**config.mk**
```make
export PLATFORM = asap7
export DESIGN_NAME = ssram_arb_flat
export DESIGN_NICKNAME = d
export VERILOG_FILES = /design/src/rtl/ssram_arb_if.sv /design/src/rtl/ssram_arb.sv /design/src/flat_wrapper.sv
export SDC_FILE = /design/constraint.sdc
export NUM_CORES = 1
export LEC_CHECK = 0
export BUFFER_PORTS_ARGS = -buffer_cell BUFx2_ASAP7_75t_R
export CAP_MARGIN = 40
export CORE_MARGIN = 1.2
export CORE_UTILIZATION = 50
export CORNER = BC
export DETAILED_ROUTE_END_ITERATION = 7
export GPL_TIMING_DRIVEN = 0
export PLACE_DENSITY = 0.83
export SYNTH_ARGS = -nofsm -noshare
export SYNTH_HDL_FRONTEND = slang
export SYNTH_SLANG_ARGS = --single-unit
```
**constraint.sdc**
```tcl
# times in ps, capacitances in fF
create_clock -name clk -period 430 [get_ports clk]
set_clock_uncertainty 5 [all_clocks]
set_input_delay 21.5 -clock clk [delete_from_list [all_inputs] [get_ports clk]]
set_output_delay 21.5 -clock clk [all_outputs]
set_load 5 [all_outputs]
```
**src/rtl/ssram_arb_if.sv**
```systemverilog
// Requester and SRAM-side signal bundle for the two-port SRAM arbiter.
// slave is the arbiter's view, master is the view of the requesters and SRAM macro together.
interface ssram_arb_if #(
  parameter int unsigned AW = 15,
  parameter int unsigned DW = 32
);
  logic          p0_req;
  logic          p0_we;
  logic [AW-1:0] p0_adr;
  logic [DW-1:0] p0_din;
  logic          p0_ack;
  logic [DW-1:0] p0_dout;
  logic          p1_req;
  logic          p1_we;
  logic [AW-1:0] p1_adr;
  logic [DW-1:0] p1_din;
  logic          p1_ack;
  logic [DW-1:0] p1_dout;
  logic [AW-1:0] sram_adr_o;
  logic [DW-1:0] sram_dat_o;
  logic          sram_re_o;
  logic          sram_we_o;
  logic [DW-1:0] sram_dat_i;

  modport slave (
    input  p0_req, p0_we, p0_adr, p0_din,
    input  p1_req, p1_we, p1_adr, p1_din,
    input  sram_dat_i,
    output p0_ack, p0_dout, p1_ack, p1_dout,
    output sram_adr_o, sram_dat_o, sram_re_o, sram_we_o
  );

  modport master (
    output p0_req, p0_we, p0_adr, p0_din,
    output p1_req, p1_we, p1_adr, p1_din,
    output sram_dat_i,
    input  p0_ack, p0_dout, p1_ack, p1_dout,
    input  sram_adr_o, sram_dat_o, sram_re_o, sram_we_o
  );
endinterface

```
**src/rtl/ssram_arb.sv**
```systemverilog
// Two-port single-word arbiter/sequencer for the shared 32K x 32 synchronous SRAM.
// One access in flight at a time; all outputs registered.
module ssram_arb #(
  parameter int unsigned AW         = 15,
  parameter int unsigned DW         = 32,
  parameter int unsigned FIXED_PRIO = 0
) (
  input logic        clk,
  input logic        rst_n,
  ssram_arb_if.slave bus
);

  typedef enum logic [1:0] {
    IDLE   = 2'd0,
    ACCESS = 2'd1,
    RDATA  = 2'd2,
    ACK    = 2'd3
  } state_e;

  state_e        state_q, state_d;
  logic          gnt_q, gnt_d;       // port of current/last grant, 1 after reset
  logic          we_q, we_d;
  logic [AW-1:0] adr_q, adr_d;
  logic [DW-1:0] dat_q, dat_d;
  logic          re_q, re_d;
  logic          wr_q, wr_d;
  logic          ack0_q, ack0_d;
  logic          ack1_q, ack1_d;
  logic [DW-1:0] dout0_q, dout0_d;
  logic [DW-1:0] dout1_q, dout1_d;
  logic          any_req_s;
  logic          win_s;

  assign any_req_s = bus.p0_req | bus.p1_req;

  // Winner selection: lone requester wins; a tie goes to port 0 or to the port not granted last.
  always_comb begin
    if (bus.p0_req && bus.p1_req) begin
      if (FIXED_PRIO != 32'd0) begin
        win_s = 1'b0;
      end else begin
        win_s = ~gnt_q;
      end
    end else if (bus.p1_req) begin
      win_s = 1'b1;
    end else begin
      win_s = 1'b0;
    end
  end

  always_ff @(posedge clk) begin
    if (!rst_n) begin
      state_q <= IDLE;
    end else begin
      state_q <= state_d;
    end
  end

  always_comb begin
    state_d = state_q;
    case (state_q)
      IDLE: begin
        if (any_req_s) begin
          state_d = ACCESS;
        end else begin
          state_d = IDLE;
        end
      end
      ACCESS: begin
        if (we_q) begin
          state_d = ACK;
        end else begin
          state_d = RDATA;
        end
      end
      RDATA:   state_d = ACK;
      ACK:     state_d = IDLE;
      default: state_d = IDLE;
    endcase
  end

  // Next values of the registered outputs; strobes/acks default low, data holds.
  always_comb begin
    gnt_d   = gnt_q;
    we_d    = we_q;
    adr_d   = adr_q;
    dat_d   = dat_q;
    re_d    = 1'b0;
    wr_d    = 1'b0;
    ack0_d  = 1'b0;
    ack1_d  = 1'b0;
    dout0_d = dout0_q;
    dout1_d = dout1_q;
    case (state_q)
      IDLE: begin
        if (any_req_s) begin
          gnt_d = win_s;
          we_d  = win_s ? bus.p1_we  : bus.p0_we;
          adr_d = win_s ? bus.p1_adr : bus.p0_adr;
          dat_d = win_s ? bus.p1_din : bus.p0_din;
          re_d  = ~we_d;
          wr_d  = we_d;
        end else begin
          gnt_d = gnt_q;
        end
      end
      ACCESS: begin
        if (we_q) begin
          ack0_d = ~gnt_q;
          ack1_d = gnt_q;
        end else begin
          ack0_d = 1'b0;
        end
      end
      RDATA: begin
        ack0_d = ~gnt_q;
        ack1_d = gnt_q;
        if (gnt_q) begin
          dout1_d = bus.sram_dat_i;
        end else begin
          dout0_d = bus.sram_dat_i;
        end
      end
      ACK:     gnt_d = gnt_q;
      default: gnt_d = gnt_q;
    endcase
  end

  always_ff @(posedge clk) begin
    if (!rst_n) begin
      gnt_q   <= 1'b1;
      we_q    <= 1'b0;
      adr_q   <= '0;
      dat_q   <= '0;
      re_q    <= 1'b0;
      wr_q    <= 1'b0;
      ack0_q  <= 1'b0;
      ack1_q  <= 1'b0;
      dout0_q <= '0;
      dout1_q <= '0;
    end else begin
      gnt_q   <= gnt_d;
      we_q    <= we_d;
      adr_q   <= adr_d;
      dat_q   <= dat_d;
      re_q    <= re_d;
      wr_q    <= wr_d;
      ack0_q  <= ack0_d;
      ack1_q  <= ack1_d;
      dout0_q <= dout0_d;
      dout1_q <= dout1_d;
    end
  end

  assign bus.sram_adr_o = adr_q;
  assign bus.sram_dat_o = dat_q;
  assign bus.sram_re_o  = re_q;
  assign bus.sram_we_o  = wr_q;
  assign bus.p0_ack     = ack0_q;
  assign bus.p1_ack     = ack1_q;
  assign bus.p0_dout    = dout0_q;
  assign bus.p1_dout    = dout1_q;

endmodule
```
**src/flat_wrapper.sv**
```systemverilog
// flat-port wrapper written by rule: the top's interface ports become plain ports
module ssram_arb_flat 
#(
  parameter int unsigned AW         = 15,
  parameter int unsigned DW         = 32,
  parameter int unsigned FIXED_PRIO = 0
)
  (clk, rst_n, bus_p0_req, bus_p0_we, bus_p0_adr, bus_p0_din, bus_p1_req, bus_p1_we, bus_p1_adr, bus_p1_din, bus_sram_dat_i, bus_p0_ack, bus_p0_dout, bus_p1_ack, bus_p1_dout, bus_sram_adr_o, bus_sram_dat_o, bus_sram_re_o, bus_sram_we_o);
  ssram_arb_if #(.AW(AW), .DW(DW)) bus_i ();
  input logic clk;
  input logic rst_n;
  input wire logic [$bits(bus_i.p0_req)-1:0] bus_p0_req;
  input wire logic [$bits(bus_i.p0_we)-1:0] bus_p0_we;
  input wire logic [$bits(bus_i.p0_adr)-1:0] bus_p0_adr;
  input wire logic [$bits(bus_i.p0_din)-1:0] bus_p0_din;
  input wire logic [$bits(bus_i.p1_req)-1:0] bus_p1_req;
  input wire logic [$bits(bus_i.p1_we)-1:0] bus_p1_we;
  input wire logic [$bits(bus_i.p1_adr)-1:0] bus_p1_adr;
  input wire logic [$bits(bus_i.p1_din)-1:0] bus_p1_din;
  input wire logic [$bits(bus_i.sram_dat_i)-1:0] bus_sram_dat_i;
  output wire logic [$bits(bus_i.p0_ack)-1:0] bus_p0_ack;
  output wire logic [$bits(bus_i.p0_dout)-1:0] bus_p0_dout;
  output wire logic [$bits(bus_i.p1_ack)-1:0] bus_p1_ack;
  output wire logic [$bits(bus_i.p1_dout)-1:0] bus_p1_dout;
  output wire logic [$bits(bus_i.sram_adr_o)-1:0] bus_sram_adr_o;
  output wire logic [$bits(bus_i.sram_dat_o)-1:0] bus_sram_dat_o;
  output wire logic [$bits(bus_i.sram_re_o)-1:0] bus_sram_re_o;
  output wire logic [$bits(bus_i.sram_we_o)-1:0] bus_sram_we_o;
  assign bus_i.p0_req = bus_p0_req;
  assign bus_i.p0_we = bus_p0_we;
  assign bus_i.p0_adr = bus_p0_adr;
  assign bus_i.p0_din = bus_p0_din;
  assign bus_i.p1_req = bus_p1_req;
  assign bus_i.p1_we = bus_p1_we;
  assign bus_i.p1_adr = bus_p1_adr;
  assign bus_i.p1_din = bus_p1_din;
  assign bus_i.sram_dat_i = bus_sram_dat_i;
  assign bus_p0_ack = bus_i.p0_ack;
  assign bus_p0_dout = bus_i.p0_dout;
  assign bus_p1_ack = bus_i.p1_ack;
  assign bus_p1_dout = bus_i.p1_dout;
  assign bus_sram_adr_o = bus_i.sram_adr_o;
  assign bus_sram_dat_o = bus_i.sram_dat_o;
  assign bus_sram_re_o = bus_i.sram_re_o;
  assign bus_sram_we_o = bus_i.sram_we_o;
  ssram_arb #(.AW(AW), .DW(DW), .FIXED_PRIO(FIXED_PRIO)) u_core (.clk(clk), .rst_n(rst_n), .bus(bus_i));
endmodule
```
==> results.tsv, run 1 <==
stage	metric	value	unit
clock_network	clock-pin slew of the registers on the worst-case setup and hold paths	12	ps
worst_setup_path	top cell family by delay on the critical path	buffers and inverters	
clock_network	setup bufs post-CTS	0	
die	die height	14.7	µm
layout	area taken by multi-input logic gates	31.9	µm²
layout	number of filler instances in the final layout	609	
timing	Final period util	44.5	%
power	total chip power	1.94	mW
detailed_routing	1st-pass router iterations	4	
worst_setup_path	Register-to-Register Setup Slack	239	ps
detailed_routing	aggregate routed wire length	2350	µm
die	horizontal extent of the die	14.7	µm
synthesis	share of synthesized area occupied by flip-flops and latches	45.6	%
worst_setup_path	slowest cell on the critical path	DFFHQNx1	
power	reported leakage power	72.8	nW
global_routing	total routing usage reported by global routing	12.4	%
global_routing	vias in the first global route	6977	
placed_design	routability congestion estimate	0.577	
timing	Hold Vio Cnt, Final	0	
global_routing	global-route wire length before repair	3420	µm
timing	max-slew violation total from the final report	0	
die	Starting Density	51.1	%
timing	final hold slack	1.63	ps
timing	headroom to the max-slew limit	85.7	%
layout	number of cells in the finished layout apart from fillers	1117	
clock_network	TritonCTS clock tree	done	
timing	Slew @ Worst Pin	45.8	ps
run_status	status	finished clean	
clock_network	Resize count post-CTS	0	
placed_design	post-placement cell count	919	
die	Site Rows	45	
worst_setup_path	R2R cell count	7	
synthesis	number of warning messages in the yosys log	1	
detailed_routing	via count of the routed design	7365	
layout	antenna diode count	0	
placed_design	Placement Setup Slack	249	ps
timing	unrepaired setup endpoints after global routing	false	
worst_setup_path	required time of the critical path	477	ps
die	Die ar.	217	µm²
worst_setup_path	largest stage delay on the critical path	41	ps
clock_network	Skew-Pair Late Insertion Delay	60	ps
synthesis	synthesized instance count	584	
clock_network	Inserted Clock Buffers	17	
die	IO Pins	247	
timing	setup TNS	0	ps
layout	final net count	1146	
timing	number of endpoints failing setup at the final stage	0	
detailed_routing	Antenna Violating Nets Remaining	0	
clock_network	number of H-tree branching levels	4	
power	Worst IR Drop VDD	0.00478	V
worst_setup_path	type of element launching the critical path	flip-flop	
clock_network	Clock Path Buffers	2	
global_routing	largest net degree at the start of global routing	17	
worst_setup_path	CP Cell Sequence	INVx1 -> OR3x1 -> BUFx3 -> BUFx3 -> NAND2x1 -> OA211x2 -> BUFx2	
placed_design	number of buffer cells added on primary ports	245	
hold_path	Hold Path Depth	4	
layout	fraction of final layout cells sized beyond drive strength 1	64.9	%
synthesis	#FFs+latches synth	119	
worst_setup_path	CP bufs+invs	4	
detailed_routing	post-DR vias/cell	6.59	
timing	slack of the critical path	239	ps
synthesis	number of nets produced by synthesis	716	
worst_setup_path	endpoint class of the critical path	flip-flop	
synthesis	average footprint of a synthesized cell	0.130	µm²
hold_path	class of the tightest hold or removal check	in2reg	
clock_network	clock sink count	119	
synthesis	count of unique library cells instantiated by Yosys	20	
detailed_routing	DRC Markers	0	
detailed_routing	average detailed-routed wire length per instance	2.11	µm
worst_setup_path	cell seen most often among critical-path stages	BUFx3	
layout	total area of sequential cells	34.7	µm²
worst_setup_path	class of the most critical setup path	reg2reg	
global_routing	Overflow after GRT	0	
worst_setup_path	Crit path depth	7	
job	Max-Cap Viols	0	
worst_setup_path	Crit Path Max Fanout	10	
die	area inside the core boundary	149	µm²
layout	Area growth, synth to finish	52.5	%
clock_network	cell at the root of the clock tree	BUFx4	
timing	highest attainable clock frequency	5220	MHz
placed_design	post-detail-place hpwl	1570	µm
worst_setup_path	endpoint arrival time on the critical path	239	ps
detailed_routing	number of DRC markers in iteration 0	197	
synthesis	total standard cell area after synthesis	76.1	µm²
power	power density cells	16700	nW/µm²
timing	post-route minimum period	191	ps
## repair_timing
action / in CTS / in global routing
endpoints found under the hold margin: 114 / 17
setup endpoints to repair: 0 / 0
hold buffers: 154 / 12
## Yosys cell counts
| cell | number | share of area (%) |
|---|---|---|
| INVx2 | 1 | 0.077 |
| INVx1 | 118 | 6.8 |
| AND2x4 | 1 | 0.19 |
| AO21x1 | 1 | 0.11 |
| DFFHQNx1 | 119 | 46 |
| AO221x1 | 47 | 9.0 |
| AO21x2 | 1 | 0.13 |
| OAI21x1 | 2 | 0.31 |
| BUFx3 | 10 | 1.1 |
| AND2x2 | 53 | 6.1 |
| AND3x1 | 2 | 0.23 |
| NOR2x1 | 2 | 0.23 |
| OA211x2 | 111 | 17 |
| NAND2x1 | 66 | 7.6 |
| OR3x1 | 2 | 0.23 |
| OA21x2 | 5 | 0.67 |
| BUFx6f | 3 | 0.57 |
| BUFx4f | 2 | 0.31 |
| BUFx2 | 37 | 3.5 |
| AO22x1 | 1 | 0.17 |
## stage by stage
step,cell area [µm²],utilization [%]
final,116,77.9
after global routing,116,77.9
after CTS,115,77.3
after detailed placement,96.6,64.9
after global placement,96.6,64.9
after floorplan,76.1,-
## flip-flops by register name, indices dropped and copies added (netlist names), 2 cells and up
signal,count
u_core.bus.p1_dout,32
u_core.bus.sram_dat_o,32
u_core.state_q,2
u_core.bus.p0_dout,32
u_core.bus.sram_adr_o,15
## cell type report
| type | instances | area share [%] |
|---|---|---|
| clock inverters | 6 | 0.678 |
| clock buffers | 26 | 5.67 |
| repair buffers | 411 | 25.8 |
| inverters | 119 | 4.50 |
| flip-flops and latches | 119 | 29.9 |
| multi-input cells | 294 | 27.5 |
| plain buffers | 52 | 3.66 |
| well taps | 90 | 2.26 |
## report_power, final
group	internal (mW)	total, mW	switching, mW
Clock	0.451	0.651	0.200
Sequential	0.572	0.616	0.0434
Combinational	0.308	0.675	0.367
## worst reg2reg max path, stage by stage, from the launching register on
cell      delay, ps
DFFHQNx1         41
INVx1            17
OR3x1            23
BUFx3            21
BUFx3            28
NAND2x1          14
OA211x2          21
BUFx2            13
## path summary, 6_finish.rpt
kind,from,end
min reg2reg,u_core.gnt_q$_SDFFE_PN1P_,u_core.bus.p0_ack$_SDFF_PN0_
min,bus_sram_dat_i[30],u_core.bus.p0_dout[30]$_SDFFE_PN0P_
max,u_core.state_q[0]$_SDFF_PN0_,u_core.bus.p0_dout[27]$_SDFFE_PN0P_
max reg2reg,u_core.state_q[0]$_SDFF_PN0_,u_core.bus.p0_dout[27]$_SDFFE_PN0P_
## cell families after synthesis
kind of cell	count (synthesis)	share of synthesized area [%]
buf+inv	171	12.4
compound gates	168	27.4
simple gates	126	14.6
flops	119	45.6
## placed cells by master, fill, tap and decap left out, drive strengths merged, types with 5 or more instances in the layout
master,instances
INV,124
DFFHQN,119
OA211,111
BUF,489
OA21,5
AND2,54
AO221,47
NAND2,66
## metal layers
metal / wire [µm] / vias up / GRT usage [%]
M1: - / 2830 / -
M2: 695 / 3715 / 23.1
M3: 1140 / 690 / 25.0
M4: 401 / 128 / 8.56
M5: 117 / 2 / 4.41
M6: 0 / 0 / 0
M7: 0 / - / 0
No activity file was read; power rests on OpenSTA's default activity.
==> run 2, diff against run 1 <==
Settings changed: ABC_AREA set to 1, PLACE_DENSITY 0.83 to 0.81.
Clock period 430 ps to 190 ps, I/O delays scaled along.
==> run 2 against run 1 <==
The flow now finishes with violations (hold timing). Sequential share of layout area decreased by 7.7 points. Non-clock buffer count increased by 344. Worst hold slack got worse by 6.7 ps. Cell count increased by 50%.
==> results.tsv, run 2 <==
stage	metric	value	unit	change
placed_design	number of buffer cells added on primary ports	245		unchanged
global_routing	Overflow after GRT	0		unchanged
synthesis	number of warning messages in the yosys log	1		unchanged
die	Die ar.	252	µm²	+16%
worst_setup_path	endpoint class of the critical path	flip-flop		
worst_setup_path	slowest cell on the critical path	DFFHQNx1		
synthesis	biggest area contributors in the synthesized netlist	DFFHQNx1 38%, NOR2x1 16%, OAI21x1 15%, INVx1 8.2%, AOI21x1 6.5%		
synthesis	number of nets produced by synthesis	921		+29%
timing	headroom to the max-slew limit	81.4	%	-4.3 points
clock_network	Clock Path Buffers	2		unchanged
synthesis	most common cell in the netlist	INVx1		
worst_setup_path	Critical Path Start	u_core.state_q[1]$_SDFF_PN0_		
timing	Slew @ Worst Pin	59.6	ps	+13.8 ps
timing	Hold Vio Cnt, Final	18		+18
worst_setup_path	cell seen most often among critical-path stages	BUFx2		
hold_path	Hold Path Origin	bus_p0_din[12]		
clock_network	clock-pin slew of the registers on the worst-case setup and hold paths	13	ps	about the same
clock_network	clock sink count	119		unchanged
clock_network	Skew-Pair Late Insertion Delay	61	ps	about the same
detailed_routing	Antenna Violating Nets Remaining	0		unchanged
global_routing	vias in the first global route	8033		+15%
job	Max-Cap Viols	0		unchanged
hold_path	class of the tightest hold or removal check	in2reg		
synthesis	most instantiated flip-flop cell in the synthesis netlist	DFFHQNx1		
run_status	status	finished, violations left		
timing	final hold slack	-5.06	ps	-6.69 ps
synthesis	Synth top area share	38.1	%	-7.5 points
die	horizontal extent of the die	15.9	µm	+7.8%
global_routing	total routing usage reported by global routing	11.8	%	-0.68 points
timing	unrepaired setup endpoints after global routing	true		
synthesis	library cell occupying the most area in the post-synthesis netlist	DFFHQNx1		
layout	most used cells in the layout excluding fill and tap cells	781 x BUFx2, 170 x INVx1, 163 x NOR2x1		
timing	slack of the critical path	0.267	ps	-238 ps
placed_design	post-detail-place hpwl	1590	µm	+1.4%
detailed_routing	average detailed-routed wire length per instance	2.16	µm	+2.5%
timing	post-route minimum period	190	ps	-1.73 ps
detailed_routing	aggregate routed wire length	3630	µm	+54%
synthesis	count of unique library cells instantiated by Yosys	15		-25%
placed_design	Placement Setup Slack	15.0	ps	-234 ps
layout	fraction of final layout cells sized beyond drive strength 1	57.4	%	-7.6 points
synthesis	synthesized instance count	789		+35%
synthesis	ranking of synthesized cells by instance count	170 x INVx1, 163 x NOR2x1, 119 x DFFHQNx1, 114 x OAI21x1, 64 x AND2x2		
worst_setup_path	startpoint of the most critical register-to-register path	u_core.state_q[1]$_SDFF_PN0_		
die	IO Pins	247		unchanged
layout	most frequent standard cell in the layout excluding fill and tap cells	BUFx2		
detailed_routing	1st-pass router iterations	4		unchanged
timing	highest attainable clock frequency	5270	MHz	+0.91%
clock_network	TritonCTS clock tree	done		
clock_network	setup bufs post-CTS	0		unchanged
worst_setup_path	type of element launching the critical path	flip-flop		
layout	final net count	1701		+48%
worst_setup_path	class of the most critical setup path	reg2reg		
power	Worst IR Drop VDD	0.0104	V	+120%
run_status	violations in the final reports	hold timing		
worst_setup_path	endpoint arrival time on the critical path	239	ps	about the same
clock_network	number of H-tree branching levels	4		unchanged
synthesis	share of synthesized area occupied by flip-flops and latches	38.1	%	-7.5 points
die	die height	15.9	µm	+7.8%
synthesis	total standard cell area after synthesis	91.0	µm²	+20%
die	Site Rows	49		+8.9%
die	area inside the core boundary	178	µm²	+19%
timing	Final period util	99.9	%	+55 points
detailed_routing	number of DRC markers in iteration 0	104		-47%
power	power density cells	28400	nW/µm²	+69%
global_routing	global-route wire length before repair	3760	µm	+10%
layout	post-layout instance area	156	µm²	+34%
layout	Area growth, synth to finish	71.5	%	
global_routing	largest net degree at the start of global routing	17		unchanged
placed_design	Post-Place Cell Area	112	µm²	+16%
detailed_routing	post-DR vias/cell	6.16		-6.6%
timing	max-slew violation total from the final report	0		unchanged
synthesis	average footprint of a synthesized cell	0.115	µm²	-12%
power	reported leakage power	94.4	nW	+30%
worst_setup_path	CP Cell Sequence	NAND2x1 -> NOR2x2 -> INVx2 -> BUFx2 -> NOR2x1 -> AOI21x1 -> BUFx2		
worst_setup_path	required time of the critical path	240	ps	-238 ps
die	Starting Density	51.2	%	about the same
placed_design	routability congestion estimate	0.545		-5.5%
detailed_routing	via count of the routed design	10300		+40%
synthesis	#FFs+latches synth	119		unchanged
worst_setup_path	Crit Path Max Fanout	10		unchanged
layout	antenna diode count	0		unchanged
worst_setup_path	largest stage delay on the critical path	49	ps	+8 ps
synthesis	share of async-settable or async-resettable flops after synthesis	0	%	unchanged
timing	number of endpoints failing setup at the final stage	0		unchanged
clock_network	Inserted Clock Buffers	17		unchanged
detailed_routing	DRC Markers	0		unchanged
clock_network	cell at the root of the clock tree	BUFx4		
[run 2: where the power goes]
group          internal (mW)  switching [mW]
clock network          0.933           0.446
registers               1.21          0.0729
logic                  0.747            1.02
[run 2: worst max-delay path: cells and delay by family, from the launching register on]
kind / cells / cell delay (ps)
buffers and inverters: 3 / 58
and+or+nand+nor: 3 / 57
DFF: 1 / 49
AOI/OAI and AO/OA: 1 / 11
[run 2: per-layer routing]
layer,GRT usage (%),up-vias,wire length (µm),part of all wire [%]
M7,0,-,0,0
M6,0,0,0,0
M5,3.83,0,181,5.0
M4,7.67,185,511,14
M3,24.3,1019,1860,51
M2,21.8,5252,1080,30
M1,-,3886,-,-
[run 2: final cells by class]
| type | count | area, µm² |
|---|---|---|
| timing repair buffer | 761 | 55.5 |
| multi-input combinational | 453 | 44.7 |
| sequential | 119 | 34.7 |
| fill | 496 | 21.8 |
| inverter | 171 | 7.49 |
| clock buffer | 27 | 6.17 |
| buffer | 46 | 4.30 |
| tap | 98 | 2.86 |
| clock inverter | 5 | 0.394 |
[run 2: what timing repair did]
action | CTS | global route
hold buffers | 235 | 281
resized for setup | 0 | 6
endpoints found under the hold margin | 119 | 87
endpoints found under the setup margin | 0 | 13
[run 2: through the flow]
step | cells | util, % | TNS, ps | hold slack, ps | power (mW)
6_report | 1680 | 87.7 | 0 | -5.06 | 4.42
3_3_place_gp | 1132 | 62.8 | 0 | 22.4 | 2.69
4_1_cts | 1399 | 76.1 | 0 | -40.9 | 4.18
5_1_grt | 1680 | 87.7 | -19.1 | -5.71 | 4.50
2_1_floorplan | 789 | - | 0 | 7.18 | 2.38
3_5_place_dp | 1132 | 62.8 | 0 | 22.6 | 2.69
[run 2: worst paths after layout]
check	endpoint	slack, ps	depth (start not counted)
setup / recovery	u_core.bus.sram_dat_o[28]$_SDFFE_PN0P_	0.3	7
setup reg to reg	u_core.bus.sram_dat_o[28]$_SDFFE_PN0P_	0.3	7
hold reg to reg	u_core.bus.sram_dat_o[25]$_SDFFE_PN0P_	42	3
hold / removal	u_core.bus.sram_dat_o[12]$_SDFFE_PN0P_	-5	6
[run 2: cells by family (layout without fill, tap and decap cells)]
| family | Yosys count | count (layout) | share of synthesized area (%) |
|---|---|---|---|
| AO/OA/AOI/OAI | 165 | 165 | 21.2 |
| flip-flops | 119 | 119 | 38.1 |
| AND/OR/NAND/NOR | 288 | 288 | 27.9 |
| buffers and inverters | 217 | 1010 | 12.8 |
==> run 3, diff against run 2 <==
Settings changed: CELL_PAD_IN_SITES_DETAIL_PLACEMENT set to 1, CELL_PAD_IN_SITES_GLOBAL_PLACEMENT set to 2, CORE_UTILIZATION 50 to 31, PLACE_DENSITY 0.81 to 0.84.
==> run 3 against run 2 <==
Count of clock-buffer cells in the layout is 7 lower. Critical path depth increased by 1. Largest power group unchanged. Routed wire length is 1.8% lower. Cell area up 0.89%. Via count is 6.4% lower. Combinational power hardly changed. Worst setup slack better by 5.1 ps. Fmax grew 2.8%. Non-clock buffer count is 11 higher. The flow still finishes with violations (hold timing). Die area rose by 51%. Sequential power hardly changed.
==> results.tsv, run 3 (synthesized netlist as in run 2, its figures left out) <==
stage	metric	value	unit	change
worst_setup_path	Register-to-Register Setup Slack	5	ps	+5 ps
worst_setup_path	startpoint of the most critical register-to-register path	u_core.gnt_q$_SDFFE_PN1P_		
detailed_routing	1st-pass router iterations	3		-1
run_status	status	finished, violations left		
timing	highest attainable clock frequency	5420	MHz	+2.8%
timing	post-route minimum period	185	ps	-5.11 ps
timing	Slew @ Worst Pin	55.6	ps	-4.00 ps
global_routing	Overflow after GRT	0		unchanged
placed_design	post-placement cell count	1158		+2.3%
timing	final hold slack	-15.0	ps	-9.95 ps
die	die height	19.5	µm	+23%
detailed_routing	aggregate routed wire length	3560	µm	-1.8%
die	IO Pins	247		unchanged
detailed_routing	average detailed-routed wire length per instance	2.08	µm	-3.9%
layout	Area growth, synth to finish	73.0	%	
die	Site Rows	62		+27%
timing	Hold Vio Cnt, Final	19		+1
placed_design	number of buffer cells added on primary ports	245		unchanged
global_routing	vias in the first global route	8211		+2.2%
timing	headroom to the max-slew limit	82.6	%	+1.3 points
clock_network	Inserted Clock Buffers	17		unchanged
detailed_routing	DRC Markers	0		unchanged
timing	setup TNS	0	ps	unchanged
timing	max-slew violation total from the final report	0		unchanged
power	reported leakage power	94.1	nW	-0.34%
layout	most used cells in the layout excluding fill and tap cells	790 x BUFx2, 170 x INVx1, 163 x NOR2x1		
global_routing	total routing usage reported by global routing	8.68	%	-3.1 points
run_status	violations in the final reports	hold timing		
layout	number of filler instances in the final layout	2375		+380%
hold_path	Hold Path Origin	bus_p0_din[6]		
global_routing	global-route wire length before repair	4200	µm	+12%
worst_setup_path	R2R cell count	8		+1
layout	most frequent standard cell in the layout excluding fill and tap cells	BUFx2		
worst_setup_path	FF-to-FF End	u_core.bus.p1_dout[24]$_SDFFE_PN0P_		
timing	Final period util	97.2	%	-2.7 points
layout	total area of sequential cells	34.7	µm²	unchanged
layout	fraction of final layout cells sized beyond drive strength 1	57.7	%	+0.29 points
detailed_routing	Antenna Violating Nets Remaining	0		unchanged
clock_network	Skew-Pair Late Insertion Delay	62	ps	about the same
die	horizontal extent of the die	19.5	µm	+23%
worst_setup_path	Critical Path Start	u_core.gnt_q$_SDFFE_PN1P_		
worst_setup_path	required time of the critical path	239	ps	about the same
clock_network	clock sink count	119		unchanged
layout	antenna diode count	0		unchanged
worst_setup_path	endpoint class of the critical path	flip-flop		
global_routing	largest net degree at the start of global routing	17		unchanged
layout	final net count	1712		+0.65%
detailed_routing	via count of the routed design	9678		-6.4%
power	power density cells	26900	nW/µm²	-5.1%
hold_path	capture endpoint of the worst hold path	u_core.bus.sram_dat_o[6]$_SDFFE_PN0P_		
die	Starting Density	31.9	%	-19 points
clock_network	TritonCTS clock tree	done		
worst_setup_path	endpoint arrival time on the critical path	234	ps	-5 ps
worst_setup_path	Crit Path Max Fanout	10		unchanged
detailed_routing	number of DRC markers in iteration 0	91		-13%
job	Max-Cap Viols	0		unchanged
die	Die ar.	381	µm²	+51%
clock_network	cell at the root of the clock tree	BUFx4		
hold_path	class of the tightest hold or removal check	in2reg		
detailed_routing	post-DR vias/cell	5.64		-8.4%
placed_design	routability congestion estimate	0.525		-3.7%
power	Worst IR Drop VDD	0.00879	V	-15%
timing	number of endpoints failing setup at the final stage	0		unchanged
clock_network	number of H-tree branching levels	4		unchanged
layout	area taken by multi-input logic gates	44.7	µm²	unchanged
layout	number of cells in the finished layout apart from fillers	1717		+2.2%
worst_setup_path	class of the most critical setup path	reg2reg		
clock_network	Clock Path Buffers	2		unchanged
clock_network	clock-pin slew of the registers on the worst-case setup and hold paths	12	ps	about the same
hold_path	Hold Path Depth	5		-1
worst_setup_path	type of element launching the critical path	flip-flop		
die	area inside the core boundary	286	µm²	+61%
placed_design	post-detail-place hpwl	1900	µm	+20%
[run 3: cell types whose count changed in the layout (fill, tap and decap cells not counted), sizes merged]
cell,change
INV,+4
CKINVDC,+3
BUF,+4
[run 3: routing by layer]
| layer | share of wire [%] | up-vias | global-route usage [%] | wire length (µm) |
|---|---|---|---|---|
| M7 | 0 | - | 0 | 0 |
| M3 | 51 | 509 | 17.0 | 1830 |
| M2 | 36 | 5137 | 17.4 | 1270 |
| M5 | 2.9 | 0 | 2.49 | 104 |
| M6 | 0 | 0 | 0 | 0 |
| M4 | 9.9 | 124 | 5.71 | 352 |
| M1 | - | 3908 | - | - |
[run 3: worst max-delay path by stage]
stage | end | slack [ps] | cells past startpoint
after floorplan | u_core.bus.sram_dat_o[10]$_SDFFE_PN0P_ | 27 | 7
after global placement | u_core.bus.sram_dat_o[2]$_SDFFE_PN0P_ | 12 | 7
after detailed placement | u_core.bus.sram_dat_o[13]$_SDFFE_PN0P_ | 11 | 7
after CTS | u_core.bus.p1_dout[3]$_SDFFE_PN0P_ | 4 | 8
after global routing | u_core.bus.sram_dat_o[9]$_SDFFE_PN0P_ | -2 | 7
final | u_core.bus.p1_dout[24]$_SDFFE_PN0P_ | 5 | 8
[run 3: what timing repair did]
action | in CTS | in global routing
gates resized for setup | 0 | 6
hold endpoints to repair | 119 | 82
setup endpoints to repair | 0 | 19
hold buffers | 239 | 287
setup buffers | 0 | 1
[run 3: final cells by class]
class	count	share of cell area (%)
buffer	46	2.72
clock buffer	20	2.84
clock inverter	12	1.18
inverter	171	4.76
multi-input combinational	453	28.4
sequential	119	22.0
tap	124	2.30
timing repair buffer	772	35.8
[run 3: per-stage QoR]
stage               utilization [%]  power (mW)  setup WS (ps)  cell area, µm²
finish                         55.1        4.23           5.38             157
global route                   55.1        4.35          -1.96             157
global placement               39.4        2.71           11.9             112
floorplan                         -        2.38           26.5            91.0
CTS                            47.7        4.06           3.85             136
detailed placement             39.4        2.71           10.9             112
[run 3: where the power goes]
| group | total (mW) | internal [mW] | leakage [nW] | switching [mW] |
|---|---|---|---|---|
| combinational | 1.74 | 0.748 | 69.4 | 0.991 |
| sequential | 1.27 | 1.20 | 19.3 | 0.0650 |
| clock | 1.23 | 0.720 | 5.33 | 0.505 |
[run 3: critical path, stage by stage (launching register included)]
cell,delay [ps]
DFFHQNx1,34
BUFx3,20
INVx1,19
NAND2x2,19
BUFx6f,18
BUFx3,18
AND2x2,19
NOR2x1,8
BUFx2,14
